## src/rtl/noc_flit_pkg.sv

```systemverilog
// rtl/noc_flit_pkg.sv - flit-type codes, field layout and FSM states shared by the PE injection path
package noc_flit_pkg;

  localparam int FLIT_W_DEF = 20;
  // The type field occupies the top FT_W bits of every flit.
  localparam int FT_W = 2;

  localparam logic [FT_W-1:0] FT_HEAD   = 2'b10;
  localparam logic [FT_W-1:0] FT_BODY   = 2'b00;
  localparam logic [FT_W-1:0] FT_TAIL   = 2'b01;
  localparam logic [FT_W-1:0] FT_SINGLE = 2'b11;

  typedef enum logic {
    S_IDLE = 1'b0,
    S_BUSY = 1'b1
  } state_e;

  function automatic logic ft_opens(input logic [FT_W-1:0] ft);
    return (ft == FT_HEAD) || (ft == FT_SINGLE);
  endfunction

  function automatic logic ft_closes(input logic [FT_W-1:0] ft);
    return (ft == FT_TAIL) || (ft == FT_SINGLE);
  endfunction

  function automatic logic ft_is_cont(input logic [FT_W-1:0] ft);
    return (ft == FT_BODY) || (ft == FT_TAIL);
  endfunction

endpackage

```

## src/rtl/rr_arbiter.sv

```systemverilog
// rtl/rr_arbiter.sv - combinational round-robin arbiter; search begins at ptr and wraps
module rr_arbiter #(
  parameter int N = 4,
  localparam int PW = (N > 1) ? $clog2(N) : 1
) (
  input  logic [N-1:0]  req,
  input  logic [PW-1:0] ptr,
  output logic [N-1:0]  gnt,
  output logic          any
);

  logic          found;
  logic [PW-1:0] idx;
  int            pos;

  always_comb begin
    gnt   = '0;
    found = 1'b0;
    idx   = '0;
    pos   = 0;
    for (int k = 0; k < N; k++) begin
      pos = int'(ptr) + k;
      if (pos >= N) pos = pos - N;
      idx = PW'(pos);
      if (!found && req[idx]) begin
        gnt[idx] = 1'b1;
        found    = 1'b1;
      end
    end
  end

  assign any = |req;

endmodule

```

## src/rtl/pe_inject_scheduler.sv

```systemverilog
// rtl/pe_inject_scheduler.sv - shares one router injection port among PE flit sources
// Round-robin packet arbitration, wormhole ownership head-to-tail, credit-gated transfers.
module pe_inject_scheduler
  import noc_flit_pkg::*;
#(
  parameter int NUM_SRC = 4,
  parameter int FLIT_W  = FLIT_W_DEF,
  parameter int CREDITS = 7,
  parameter int CNT_W   = 3
) (
  input  logic                      clk,
  input  logic                      rst,
  input  logic [NUM_SRC-1:0]        src_valid,
  input  logic [NUM_SRC*FLIT_W-1:0] src_data,
  output logic [NUM_SRC-1:0]        src_ready,
  input  logic                      ci,
  output logic [FLIT_W-1:0]         dataout,
  output logic                      out_valid,
  output logic [NUM_SRC-1:0]        grant,
  output logic [CNT_W-1:0]          credit_cnt,
  output logic                      err
);

  localparam int PW = $clog2(NUM_SRC);
  localparam logic [CNT_W-1:0] CRED_MAX = CNT_W'(CREDITS);

  state_e              state_q;
  logic [PW-1:0]       rr_ptr_q;
  logic [NUM_SRC-1:0]  grant_q;
  logic [FLIT_W-1:0]   dataout_q;
  logic                out_valid_q;
  logic [CNT_W-1:0]    credit_q, credit_d;
  logic                err_q, err_d;
  logic                head_sent_q;

  logic [NUM_SRC-1:0]  head_req, arb_gnt;
  logic                arb_any;
  logic                idle_cont;
  logic [FLIT_W-1:0]   own_flit;
  logic [PW-1:0]       own_idx, rr_next;
  logic [FT_W-1:0]     own_ft;
  logic                xfer;

  always_comb begin
    head_req  = '0;
    idle_cont = 1'b0;
    own_flit  = '0;
    own_idx   = '0;
    for (int i = 0; i < NUM_SRC; i++) begin
      head_req[i] = src_valid[i] && ft_opens(src_data[i*FLIT_W + FLIT_W - FT_W +: FT_W]);
      idle_cont   = idle_cont || (src_valid[i] && ft_is_cont(src_data[i*FLIT_W + FLIT_W - FT_W +: FT_W]));
      if (grant_q[i]) begin
        own_flit = src_data[i*FLIT_W +: FLIT_W];
        own_idx  = PW'(i);
      end
    end
  end

  rr_arbiter #(.N(NUM_SRC)) u_arb (
    .req (head_req),
    .ptr (rr_ptr_q),
    .gnt (arb_gnt),
    .any (arb_any)
  );

  assign own_ft    = own_flit[FLIT_W-1 -: FT_W];
  assign src_ready = (state_q == S_BUSY && credit_q != '0) ? grant_q : '0;
  assign xfer      = |(src_valid & src_ready);
  assign rr_next   = (own_idx == PW'(NUM_SRC-1)) ? '0 : own_idx + 1'b1;

  // A credit return that coincides with a transfer cancels out; a return into a full counter is an overflow.
  always_comb begin
    credit_d = credit_q;
    err_d    = err_q;
    if (xfer && !ci) begin
      credit_d = credit_q - 1'b1;
    end else if (ci && !xfer) begin
      if (credit_q == CRED_MAX) err_d = 1'b1;
      else                      credit_d = credit_q + 1'b1;
    end
    if (state_q == S_IDLE && idle_cont) err_d = 1'b1;
    if (xfer && head_sent_q && ft_opens(own_ft)) err_d = 1'b1;
  end

  always_ff @(posedge clk) begin
    if (rst) begin
      state_q     <= S_IDLE;
      rr_ptr_q    <= '0;
      grant_q     <= '0;
      dataout_q   <= '0;
      out_valid_q <= 1'b0;
      credit_q    <= CRED_MAX;
      err_q       <= 1'b0;
      head_sent_q <= 1'b0;
    end else begin
      credit_q    <= credit_d;
      err_q       <= err_d;
      out_valid_q <= xfer;
      if (xfer) dataout_q <= own_flit;
      case (state_q)
        S_IDLE: begin
          if (arb_any) begin
            grant_q     <= arb_gnt;
            head_sent_q <= 1'b0;
            state_q     <= S_BUSY;
          end
        end
        S_BUSY: begin
          if (xfer) begin
            head_sent_q <= 1'b1;
            if (ft_closes(own_ft)) begin
              state_q  <= S_IDLE;
              grant_q  <= '0;
              rr_ptr_q <= rr_next;
            end
          end
        end
        default: state_q <= S_IDLE;
      endcase
    end
  end

  assign dataout    = dataout_q;
  assign out_valid  = out_valid_q;
  assign grant      = grant_q;
  assign credit_cnt = credit_q;
  assign err        = err_q;

endmodule

```

## config.mk

```make
export PLATFORM = asap7
export DESIGN_NAME = pe_inject_scheduler
export DESIGN_NICKNAME = d
export VERILOG_FILES = /design/src/rtl/noc_flit_pkg.sv /design/src/rtl/rr_arbiter.sv /design/src/rtl/pe_inject_scheduler.sv
export SDC_FILE = /design/constraint.sdc
export NUM_CORES = 1
export LEC_CHECK = 0
export ABC_CLOCK_PERIOD_IN_PS = 600
export BUFFER_PORTS_ARGS = -buffer_cell BUFx2_ASAP7_75t_R
export CORE_MARGIN = 0.5
export CORE_UTILIZATION = 45
export CORNER = BC
export CTS_CLUSTER_DIAMETER = 30
export DETAILED_ROUTE_END_ITERATION = 10
export PLACE_DENSITY = 0.77
export SYNTH_ARGS = -nofsm -noshare
export SYNTH_HDL_FRONTEND = slang
export SYNTH_HIERARCHICAL = 1
export SYNTH_MINIMUM_KEEP_SIZE = 0
export SYNTH_SLANG_ARGS = --single-unit
```

## constraint.sdc

```tcl
# times in ps, capacitances in fF
create_clock -name clk -period 600 [get_ports clk]
set_clock_uncertainty 10 [all_clocks]
set_input_delay 120 -clock clk [delete_from_list [all_inputs] [get_ports clk]]
set_output_delay 120 -clock clk [all_outputs]
set_load 2 [all_outputs]
```

# == After elaboration in Yosys (flattened, before gate mapping) ==
# Cells that the tools add are included.
# W data, S select, Z words.
# totals
reg_bits,33
out_inout_bits,33
# classes
n_addsub,10
n_lt_le_gt_ge,12
eq_ne,22
muxes,55
n_bitwise,5
reduce_logical,54
# op_table
operator,count
$mux W20,4
$mux W4,8
$eq A2 B2 Y1 const B,11
$mux W1,22
$logic_and A1 B1 Y1,21
$mux W2,7
$logic_or A1 B1 Y1,13
$lt A2 B3 Y1 const B,4
$or A4 B4 Y4,3
$eq A2 B1 Y1 const B,5
$ge A3 B3 Y1 const B,3
$mux W3,3
$reduce_and A3 Y1,3
$reduce_bool A3 Y1,3
$bmux W1 S2,4
$demux W1 S2,4
$ge A2 B1 Y1 const B,4
$logic_not A2 Y1,4
$pmux W4 S2,1
$reduce_or A4 Y1,2
$sub A2 B1 Y2 const B,4
$add A2 B2 Y3 const B,2
$logic_not A1 Y1,5
$and A4 B4 Y4,1
13 further kinds,17

# == Longest topological paths before layout ==
# Gate-level depths: netlist (run 1).
# logic_depth
ltp_word,17
depth_mapped,7
depth_no_buf,6

# == Modules after synthesis ==
# Netlist (run 1), hierarchy kept.
# modules_own_cells
mod,instances,cells_each,area_each_um2,seq_area_each_um2
pe_inject_scheduler,1,249,31.099,9.623
rr_arbiter,1,20,2.158,0.000

# == Worst setup path after synthesis (run 1) ==
# No wires, ideal clock.
# synth_path
path_type,input port to flip-flop
from,input src_data[39]
to,register grant_q[1] (netlist: grant[1])
setup_time_ps,15.1
t_arrival_ps,239.0
required_ps,574.9
setup_slack_ps,336.0
cell_stages,6
path_buffers,0
path_cell_list,AND2x2 OR4x1 AND2x2 NOR2x1 OA21x2 OA21x2
# synth_via
word_cells_on_any_way,40
cone_classes,6 x eq/ne; 20 x mux; 3 x bitwise; 11 x reduce/logical
# synth_lines
item,line,text
"start, declared",pe_inject_scheduler.sv:14,"input logic [NUM_SRC*FLIT_W-1:0] src_data,"
$eq A2 B2 Y1,noc_flit_pkg.sv:19,return (ft == FT_HEAD) || (ft == FT_SINGLE);
$logic_or A1 B1 Y1 *,noc_flit_pkg.sv:19,
$logic_and A1 B1 Y1 *,pe_inject_scheduler.sv:50,head_req[i] = src_valid[i] && ft_opens(src_data[i*FLIT_W + FLIT_W - FT_W +: FT_W]);
$reduce_or A4 Y1 *,rr_arbiter.sv:32,assign any = |req;
via arb_any,pe_inject_scheduler.sv:37,logic arb_any;
$ne A2 B2 Y1 (no line) *,--,
$reduce_and A3 Y1 (no line) *,--,
"end signal, assigned",pe_inject_scheduler.sv:103,grant_q <= arb_gnt;
"end, declared",pe_inject_scheduler.sv:29,logic [NUM_SRC-1:0] grant_q;
# Mark *: on every way through the listed nets, which the timed path passes. The rest lies on a longest branch. The select of a mux whose other input is x is not followed.
# A chain may end at the register's enable or synchronous reset.

# == Worst setup path after layout (run 1) ==
# layout_path
from,register grant_q[2] (netlist: grant[2])
to,output src_ready[2]
# layout_via
elab_chain_cells,1
# layout_rtl
item,line,text
$mux W4,pe_inject_scheduler.sv:67,assign src_ready = (state_q == S_BUSY && credit_q != '0) ? grant_q : '0;
"end, declared",pe_inject_scheduler.sv:15,"output logic [NUM_SRC-1:0] src_ready,"
# No other way between the ends.

==> flow_summary.yaml, run 1 <==
outcome:
  status: "finished clean"
floorplan:
  start_util: 0.466
  fp-row-count: 31
  boundaryPins: 120
  dieArea_um2: 92.1
  chipWidth_um: 9.60
  chipHeight_um: 9.60
  core_area_um2: 71.4
finish:
  drive_above_1_share: 0.590
  stdcell_area_um2: 42.3
  nNetsFinal: 457
  syn2layout_area_growth_pct: 27.1
  diodes: 0
yosys:
  synthCells: 269
  ys_seq_elements: 33
  yosysTopAreaCell: "DFFHQNx1"
  synth_top_area_share: 0.289
  syn-num-nets: 356
  synth_area_leaders: "DFFHQNx1 (29%), AO221x1 (17%), OA21x2 (12%), OA211x2 (9.1%), INVx1 (5.1%)"
  syn_area_um2: 33.3
  ys_warn_count: 33
  synth_cell_type_count: 31
  avgSynthCellArea_um2: 0.124
  synth-seq-area-share: 0.289
sta:
  tightestPinTransition_ps: 162
  fmax_mhz: 2620
  finalCritPeriodShare: 0.635
  setup_total_negative_slack_ps: 0
  layout_min_cycle_time_ps: 381
  max_slew_margin: 0.493
  slew_viol_final: 0
  rsz0062_at_grt: "no"
  setup_viol: 0
  hold_violations: 0
power_and_ir_drop:
  ir_drop_uv: 1150
  leakage_nw: 27.7
  power.density_nw_per_um2: 4800
clock_tree:
  htree_levels: 2
  ctsHoldBuffers: 0
  post_cts.repair.setup_buffers: 0
  cts_buffers: 5
  clk_pin_slew_worst_paths_ps: 23
  cts_tree: "done"
  clk_latency_ps: 37
  cts_resized: 0
  clock_sinks: 33
  root_buffer: "BUFx2"
  clockBufferDepth: 2
detailed_routing:
  routed_wl_um: 803
  drtPass1Iterations: 4
  drc: 0
  ant_nets: 0
  post_drt_via_cell_ratio: 7.20
  drt_iter0_markers: 84
  wl_per_cell_um: 1.85
  vias: 3116
global_route:
  grt_pass1_vias: 2959
  grtUsagem4: 0.0224
  use_m3: 0.216
  m2_usage: 0.250
  busiest_layer: "M2"
  overflow: 0
  grt_pass1_wl_um: 1260
  grt_max_degree: 34
  grt.total_usage: 0.109
worst_setup_path:
  critPathBufInv: 2
  slowest_delay_ps: 88
  crit_family: "buffers and inverters"
  worst_ep_arrival_time_ps: 251
  critPathKind: "reg -> out"
  cp_slowest_cell: "DFFHQNx1"
  worstPathMaxFanout: 23
  start_kind: "register"
  cp_cell_sequence: "INVx1 > AND2x2 > BUFx2"
  crit_path_end_kind: "output port"
  worst-endpoint-required_ps: 470
placed_design:
  post-dp-hpwl_um: 616
  portBuffers: 119
  gp_congestion: 0.581
  place_area_um2: 41.4
hold_path:
  min_path_type: "reg -> reg"
flow_run:
  max_cap_violations: 0
worst register-to-register path, delay by kind of cell, from the launching register on:
kind                   cells  stage delay [ps]
AOI/OAI and AO/OA          4              182
buffers and inverters      1               74
DFF                        1               88
per-stage QoR:
stage	hold WS (ps)	utilization	setup slack [ps]	power, mW	std cells
final	42.1	0.592	219	0.203	433
after global routing	43.6	0.592	206	0.208	433
after CTS	42.1	0.592	218	0.203	433
after detailed placement	41.2	0.580	238	0.147	425
after global placement	41.2	0.580	242	0.146	425
after floorplan	40.7	-	336	0.129	269
placed cells by master, fill, tap and decap left out:
cell type  count
AND2x2        16
AND3x1         7
AND3x2         1
AO211x2        1
AO21x1         5
AO221x1       39
AO22x1         2
AO22x2         1
AO32x1         1
AOI211x1       1
AOI21x1        1
AOI22x1        2
BUFx12         1
BUFx2        124
BUFx4f         2
DFFHQNx1      33
INVx1         39
INVx2          1
INVx3          1
INVx5          1
NAND2x1        3
NOR2x1         7
NOR2x2         2
OA211x2       26
OA21x2        40
OAI21x1        6
OAI22x1        2
OR2x2          2
OR3x1          3
OR4x1          1
final cells by class:
cell class / count / area (µm²)
inverters: 42 / 1.94
multi-input cells: 169 / 19.4
flip-flops and latches: 33 / 9.62
repair buffers: 119 / 8.68
well taps: 62 / 1.81
fillers: 413 / 29.1
clock buffers: 8 / 0.831
kinds of logic after synthesis:
family	after synthesis	share of synthesized area
buffers and inverters	67	0.128
and+or+nand+nor	42	0.115
DFF	33	0.289
AOI/OAI and AO/OA	127	0.468
state kept, by name, indices dropped and copies added, names as in the netlist:
signal and cells:
state_q 1, rr_ptr_q 2, out_valid 1, dataout 20, credit_cnt 3, head_sent_q 1, grant 4, err 1
power breakdown:
group | switching [mW] | leakage, nW | internal [mW]
Sequential | 0.00323 | 5.29 | 0.0878
Combinational | 0.0228 | 21.8 | 0.0295
Clock | 0.0289 | 0.620 | 0.0304
synth_stat cells:
library cell  count
AND2x2           16
AND3x1            7
AND3x2            1
AO211x2           1
AO21x1            5
AO221x1          39
AO22x1            2
AO22x2            1
AO32x1            1
AOI211x1          1
AOI21x1           1
AOI22x1           2
BUFx12f           1
BUFx2            16
BUFx3             5
BUFx6f            3
DFFHQNx1         33
INVx1            39
INVx2             1
INVx3             1
INVx5             1
NAND2x1           3
NOR2x1            7
NOR2x2            2
OA211x2          26
OA21x2           40
OAI21x1           6
OAI22x1           2
OR2x2             2
OR3x1             3
OR4x1             1
metal layers:
metal | vias up | wire [µm]
M6 | 0 | 0
M1 | 1196 | -
M4 | 73 | 107
M2 | 1549 | 288
M7 | - | 0
M5 | 0 | 41
M3 | 298 | 365
worst paths after layout:
check	start	end	slack [ps]	cells past startpoint
max	grant[2]	src_ready[2]	219	3
min	dataout[5]	dataout[5]	42	2
max reg2reg	grant[2]	credit_cnt[0]	240	5
min reg2reg	dataout[5]	dataout[5]	42	2
Power figures use the tool's default switching activity.
==> run 2: changes to the inputs <==
--- a/config.mk
+++ b/config.mk
@@ -5,14 +5,15 @@
 export SDC_FILE = /design/constraint.sdc
 export NUM_CORES = 1
 export LEC_CHECK = 0
-export ABC_CLOCK_PERIOD_IN_PS = 600
+export ABC_AREA = 1
+export ABC_CLOCK_PERIOD_IN_PS = 390
 export BUFFER_PORTS_ARGS = -buffer_cell BUFx2_ASAP7_75t_R
 export CORE_MARGIN = 0.5
 export CORE_UTILIZATION = 45
 export CORNER = BC
 export CTS_CLUSTER_DIAMETER = 30
 export DETAILED_ROUTE_END_ITERATION = 10
-export PLACE_DENSITY = 0.77
+export PLACE_DENSITY = 0.75
 export SYNTH_ARGS = -nofsm -noshare
 export SYNTH_HDL_FRONTEND = slang
 export SYNTH_HIERARCHICAL = 1
==> constraint.sdc (replaced) <==
# times in ps, capacitances in fF
create_clock -name clk -period 390 [get_ports clk]
set_clock_uncertainty 10 [all_clocks]
set_input_delay 78 -clock clk [delete_from_list [all_inputs] [get_ports clk]]
set_output_delay 78 -clock clk [all_outputs]
set_load 2 [all_outputs]
==> run 2 against run 1 <==
Core utilization shrank 1.1 points. Combinational power grew 80%. Sequential power grew 51%. Die area grew 15%. Final area grew 17%. Global-route usage shrank 0.45 points. Total power grew 80%. Critical path depth grew 1. Setup slack lost 130 ps.
==> flow_summary.yaml, run 2 <==
outcome:
  status: "finished clean"
floorplan:
  start_util: 0.460
  fp-row-count: 34
  chipHeight_um: 10.3
  boundaryPins: 120
  dieArea_um2: 106
  chipWidth_um: 10.3
  core_area_um2: 84.8
global_route:
  overflow: 0
  grt_pass1_wl_um: 1460
  grt_max_degree: 23
  grt.total_usage: 0.104
  grt_pass1_vias: 3218
sta:
  rsz0062_at_grt: "no"
  tightestPinTransition_ps: 110
  max_slew_margin: 0.657
  fmax_mhz: 3300
  setup_total_negative_slack_ps: 0
  slew_viol_final: 0
  setup_viol: 0
  hold_violations: 0
  finalCritPeriodShare: 0.776
  layout_min_cycle_time_ps: 303
worst_setup_path:
  reg2reg_to: "grant[2]"
  worst-endpoint-required_ps: 302
  start_kind: "register"
  cp_common_cell: "BUFx3"
  slowest_delay_ps: 55
  critPathBufInv: 4
  r2r_start: "rr_ptr_q[0]"
  cp_cell_sequence: "BUFx3 > INVx1 > BUFx3 > BUFx2"
  crit_path_end_kind: "output port"
  crit_family: "buffers and inverters"
  worstPathMaxFanout: 20
  path_depth: 4
  cp_slowest_cell: "DFFHQNx1"
  worst_ep_arrival_time_ps: 215
  reg2regPathDepth: 12
  critPathKind: "reg -> out"
  rrSetupSlack_ps: 101
placed_design:
  dp.cells: 502
  post-dp-hpwl_um: 715
  gp_congestion: 0.508
  portBuffers: 119
  place_area_um2: 48.0
finish:
  stdcell_area_um2: 49.3
  mostFrequentLayoutCell: "BUFx2"
  diodes: 0
  final_core_util: 0.581
  drive_above_1_share: 0.400
  nNetsFinal: 528
  multi_input_area_um2: 25.2
  final_cell_mix: "BUFx2 (124), INVx1 (46), AO21x1 (43)"
  syn2layout_area_growth_pct: 26.4
  largest_reg_flops: 20
  regArea_um2: 9.62
  fillers: 467
  finalNonFillerCells: 510
clock_tree:
  post_cts.repair.setup_buffers: 0
  ctsHoldBuffers: 0
  cts_tree: "done"
  root_buffer: "BUFx2"
  cts_resized: 0
  clock_sinks: 33
  clockBufferDepth: 2
  htree_levels: 2
  cts_buffers: 5
  clk_latency_ps: 39
  clk_pin_slew_worst_paths_ps: 24
detailed_routing:
  wl_per_cell_um: 1.76
  drt_iter0_markers: 44
  routed_wl_um: 896
  vias: 3286
  drc: 0
  drtPass1Iterations: 4
  post_drt_via_cell_ratio: 6.44
  ant_nets: 0
yosys:
  synth_common_cells: "INVx1 (46), AO21x1 (43), AO22x1 (34)"
  yosysMostFrequentCell: "INVx1"
  ys_seq_elements: 33
  avgSynthCellArea_um2: 0.118
  synth_cell_type_count: 27
  synth_comb_area_leader: "compound AO/OA/AOI/OAI gates"
  synth_xor_area_frac: 0.00860
  synthAdderAreaFrac: 0
  ys_warn_count: 33
  yosysTopAreaCell: "DFFHQNx1"
  synth_area_leaders: "DFFHQNx1 (25%), AO22x1 (11%), AO21x1 (9.6%), NAND3x1 (7.0%), NAND2x1 (6.1%)"
  synthSimpleGateAreaFrac: 0.304
  synth-seq-area-share: 0.247
  postSynth.asyncResetShare: 0
  synthCells: 331
  synth_compound_area_frac: 0.332
  syn_area_um2: 39.0
  synth_top_area_share: 0.247
  ys.flop_type: "DFFHQNx1"
  syn-num-nets: 418
power_and_ir_drop:
  power.density_nw_per_um2: 7410
  finalPower_uw: 365
  leakage_nw: 32.1
  ir_drop_uv: 2020
hold_path:
  holdPathEnd: "dataout[17]"
  hold_path_startpoint: "dataout[17]"
  whs_path_depth: 2
  min_path_type: "reg -> reg"
flow_run:
  max_cap_violations: 0
==> run 2: cell count changes in the layout (fill, tap and decap cells not counted), sizes merged, moves of 6 or more <==
| cell | change |
|---|---|
| AND2 | +11 |
| AO22 | +34 |
| NAND3 | +17 |
| OA211 | -26 |
| AO221 | -39 |
| NOR2 | +20 |
| OA21 | -38 |
| NAND2 | +27 |
| INV | +6 |
| AO21 | +38 |
| AOI21 | +16 |
==> run 2: layout make-up <==
| type | count | share of cell area |
|---|---|---|
| repair buffers | 123 | 0.183 |
| clock buffers | 8 | 0.0257 |
| well taps | 68 | 0.0402 |
| flip-flops and latches | 33 | 0.195 |
| multi-input cells | 230 | 0.511 |
| inverters | 48 | 0.0450 |
==> run 2: logic make-up (layout without fill, tap and decap cells) <==
family          Yosys count  count (layout)
compound gates          115             115
simple gates            113             113
buf+inv                  68             179
flops                    33              33
xor+xnor                  2               2
==> run 2: metrics by stage <==
| stage | setup slack [ps] | hold WS, ps |
|---|---|---|
| 2_1_floorplan | 144 | 34.1 |
| 3_3_place_gp | 116 | 34.9 |
| 3_5_place_dp | 109 | 34.9 |
| 4_1_cts | 87.7 | 36.1 |
| 5_1_grt | 77.6 | 36.8 |
| 6_report | 87.4 | 36.0 |
==> run 2: how the worst max path moves through the flow <==
| stage | startpoint | endpoint | slack [ps] |
|---|---|---|---|
| finish | grant[3] | grant[3] | 87 |
| global route | grant[3] | grant[3] | 78 |
| CTS | grant[3] | grant[3] | 88 |
| detailed placement | rr_ptr_q[0] | grant[1] | 109 |
| global placement | rr_ptr_q[0] | grant[0] | 116 |
| floorplan | src_data[19] | grant[2] | 144 |
==> run 2: worst register-to-register path, stage delays in order (launching register included) <==
cell	delay, ps
DFFHQNx1	41
INVx1	44
INVx1	36
NOR2x1	20
NOR2x1	15
NAND2x1	12
NAND2x1	11
NOR2x2	23
NAND3x1	15
NAND3x1	15
NAND2x1	7
AO21x1	18
AOI21x1	9
==> run 2: power by group <==
group | leakage, nW | switching, mW | internal, mW
combinational | 25.6 | 0.0484 | 0.0455
sequential | 5.31 | 0.00532 | 0.132
clock | 1.13 | 0.0479 | 0.0858
==> run 2: per-layer routing <==
layer / GRT usage / vias up / wire length (µm)
M5: 0.0241 / 0 / 28
M7: 0 / - / 0
M4: 0.0364 / 46 / 126
M6: 0 / 0 / 0
M3: 0.203 / 220 / 406
M1: - / 1333 / -
M2: 0.242 / 1687 / 335
==> run 3: changes to the inputs <==
--- a/config.mk
+++ b/config.mk
@@ -6,7 +6,7 @@
 export NUM_CORES = 1
 export LEC_CHECK = 0
 export ABC_AREA = 1
-export ABC_CLOCK_PERIOD_IN_PS = 390
+export ABC_CLOCK_PERIOD_IN_PS = 290
 export BUFFER_PORTS_ARGS = -buffer_cell BUFx2_ASAP7_75t_R
 export CORE_MARGIN = 0.5
 export CORE_UTILIZATION = 45
==> constraint.sdc (replaced) <==
# times in ps, capacitances in fF
create_clock -name clk -period 290 [get_ports clk]
set_clock_uncertainty 10 [all_clocks]
set_input_delay 58 -clock clk [delete_from_list [all_inputs] [get_ports clk]]
set_output_delay 58 -clock clk [all_outputs]
set_load 2 [all_outputs]
==> run 3 against run 2 <==
Hold slack lost 4.8 ps. Largest power group unchanged. Global-route usage is 0.25 points lower. Setup slack got worse by 58 ps. Sequential power up 34%.
==> flow_summary.yaml, run 3 (same netlist as run 2, synthesis figures left out) <==
flow_run:
  max_cap_violations: 0
sta:
  whs_ps: 31.3
  layout_min_cycle_time_ps: 260
  fmax_mhz: 3840
  rsz0062_at_grt: "no"
  slew_viol_final: 0
  setup_ws_ps: 29.7
  setup_total_negative_slack_ps: 0
  setup_viol: 0
  max_slew_margin: 0.726
  hold_violations: 0
  tightestPinTransition_ps: 87.6
  finalCritPeriodShare: 0.898
worst_setup_path:
  critPathKind: "reg -> reg"
  worst-endpoint-required_ps: 309
  crit_path_end_kind: "register"
  rrSetupSlack_ps: 30
  start_kind: "register"
  worstPathMaxFanout: 21
  worst_ep_arrival_time_ps: 280
  r2r_start: "credit_cnt[0]"
  reg2reg_to: "dataout[15]"
  reg2regPathDepth: 7
finish:
  final_core_util: 0.586
  diodes: 0
  final_cell_mix: "BUFx2 (124), INVx1 (46), AO21x1 (43)"
  drive_above_1_share: 0.404
  largest_reg_flops: 20
  nNetsFinal: 531
  mostFrequentLayoutCell: "BUFx2"
  stdcell_area_um2: 49.6
  syn2layout_area_growth_pct: 27.3
placed_design:
  gp_congestion: 0.509
  place_area_um2: 48.4
  portBuffers: 119
  post-dp-hpwl_um: 708
  pre_cts_ws_ps: 32.2
detailed_routing:
  ant_nets: 0
  wl_m3_um: 388
  drc: 0
  drt_iter0_markers: 67
  wl_m2_um: 349
  routed_wl_um: 889
  drtPass1Iterations: 3
  wl_m4_um: 112
  wl_per_cell_um: 1.73
  post_drt_via_cell_ratio: 6.41
  vias: 3286
floorplan:
  dieArea_um2: 106
  chipWidth_um: 10.3
  boundaryPins: 120
  core_area_um2: 84.8
  fp-row-count: 34
  start_util: 0.460
  chipHeight_um: 10.3
global_route:
  overflow: 0
  grt_pass1_wl_um: 1430
  grt.total_usage: 0.102
  grt_pass1_vias: 3189
  grt_max_degree: 23
clock_tree:
  ctsHoldBuffers: 0
  cts_buffers: 5
  htree_levels: 2
  cts_tree: "done"
  clk_pin_slew_worst_paths_ps: 27
  clk_latency_ps: 39
  clock_sinks: 33
  post_cts.repair.setup_buffers: 0
  cts_resized: 0
  root_buffer: "BUFx2"
  clockBufferDepth: 2
power_and_ir_drop:
  power.density_nw_per_um2: 9900
  leakage_nw: 32.5
  ir_drop_uv: 2860
hold_path:
  whs_path_depth: 2
  min_path_type: "in -> reg"
  hold_path_startpoint: "rst"
  holdPathEnd: "err"
outcome:
  status: "finished clean"
-- run 3: changes by cell type in the layout (fill, tap and decap cells not counted) --
| cell | previous run | this run |
|---|---|---|
| BUFx6f | 0 | 2 |
| BUFx3 | 4 | 5 |
-- run 3: report_power, final --
group,internal (mW),switching [mW]
Sequential,0.178,0.00575
Clock,0.115,0.0638
Combinational,0.0621,0.0668
-- run 3: final cells by class --
| class | count | area [µm²] |
|---|---|---|
| flip-flops and latches | 33 | 9.62 |
| repair buffers | 126 | 9.40 |
| multi-input cells | 230 | 25.2 |
| fillers | 487 | 35.1 |
| inverters | 48 | 2.22 |
| well taps | 68 | 1.98 |
| clock buffers | 8 | 1.27 |
-- run 3: worst max path at each step --
stage,startpoint,end,slack [ps]
3_3_place_gp,credit_cnt[0],dataout[0],35
5_1_grt,credit_cnt[0],dataout[15],21
4_1_cts,credit_cnt[0],dataout[8],31
2_1_floorplan,rr_ptr_q[0],grant[2],59
3_5_place_dp,credit_cnt[0],dataout[0],32
6_report,credit_cnt[0],dataout[15],30
-- run 3: critical path: stages, from the launching register on --
cell and delay, ps:
DFFHQNx1 53, NAND2x1 13, OAI21x1 37, NOR3x1 24, NOR2x2 17, NAND2x2 16
NOR2x1 43, AO22x1 31
-- run 3: stage by stage --
step / power [mW] / cells
final: 0.491 / 513
after global routing: 0.503 / 513
after CTS: 0.492 / 513
after detailed placement: 0.319 / 505
after global placement: 0.318 / 505
after floorplan: 0.282 / 331
-- run 3: routing by layer --
layer	vias to the layer above	GRT usage	share of wire
M1	1339	-	-
M5	2	0.0296	0.043
M2	1693	0.231	0.39
M6	0	0	0
M3	201	0.194	0.44
M7	-	0	0
M4	51	0.0416	0.13
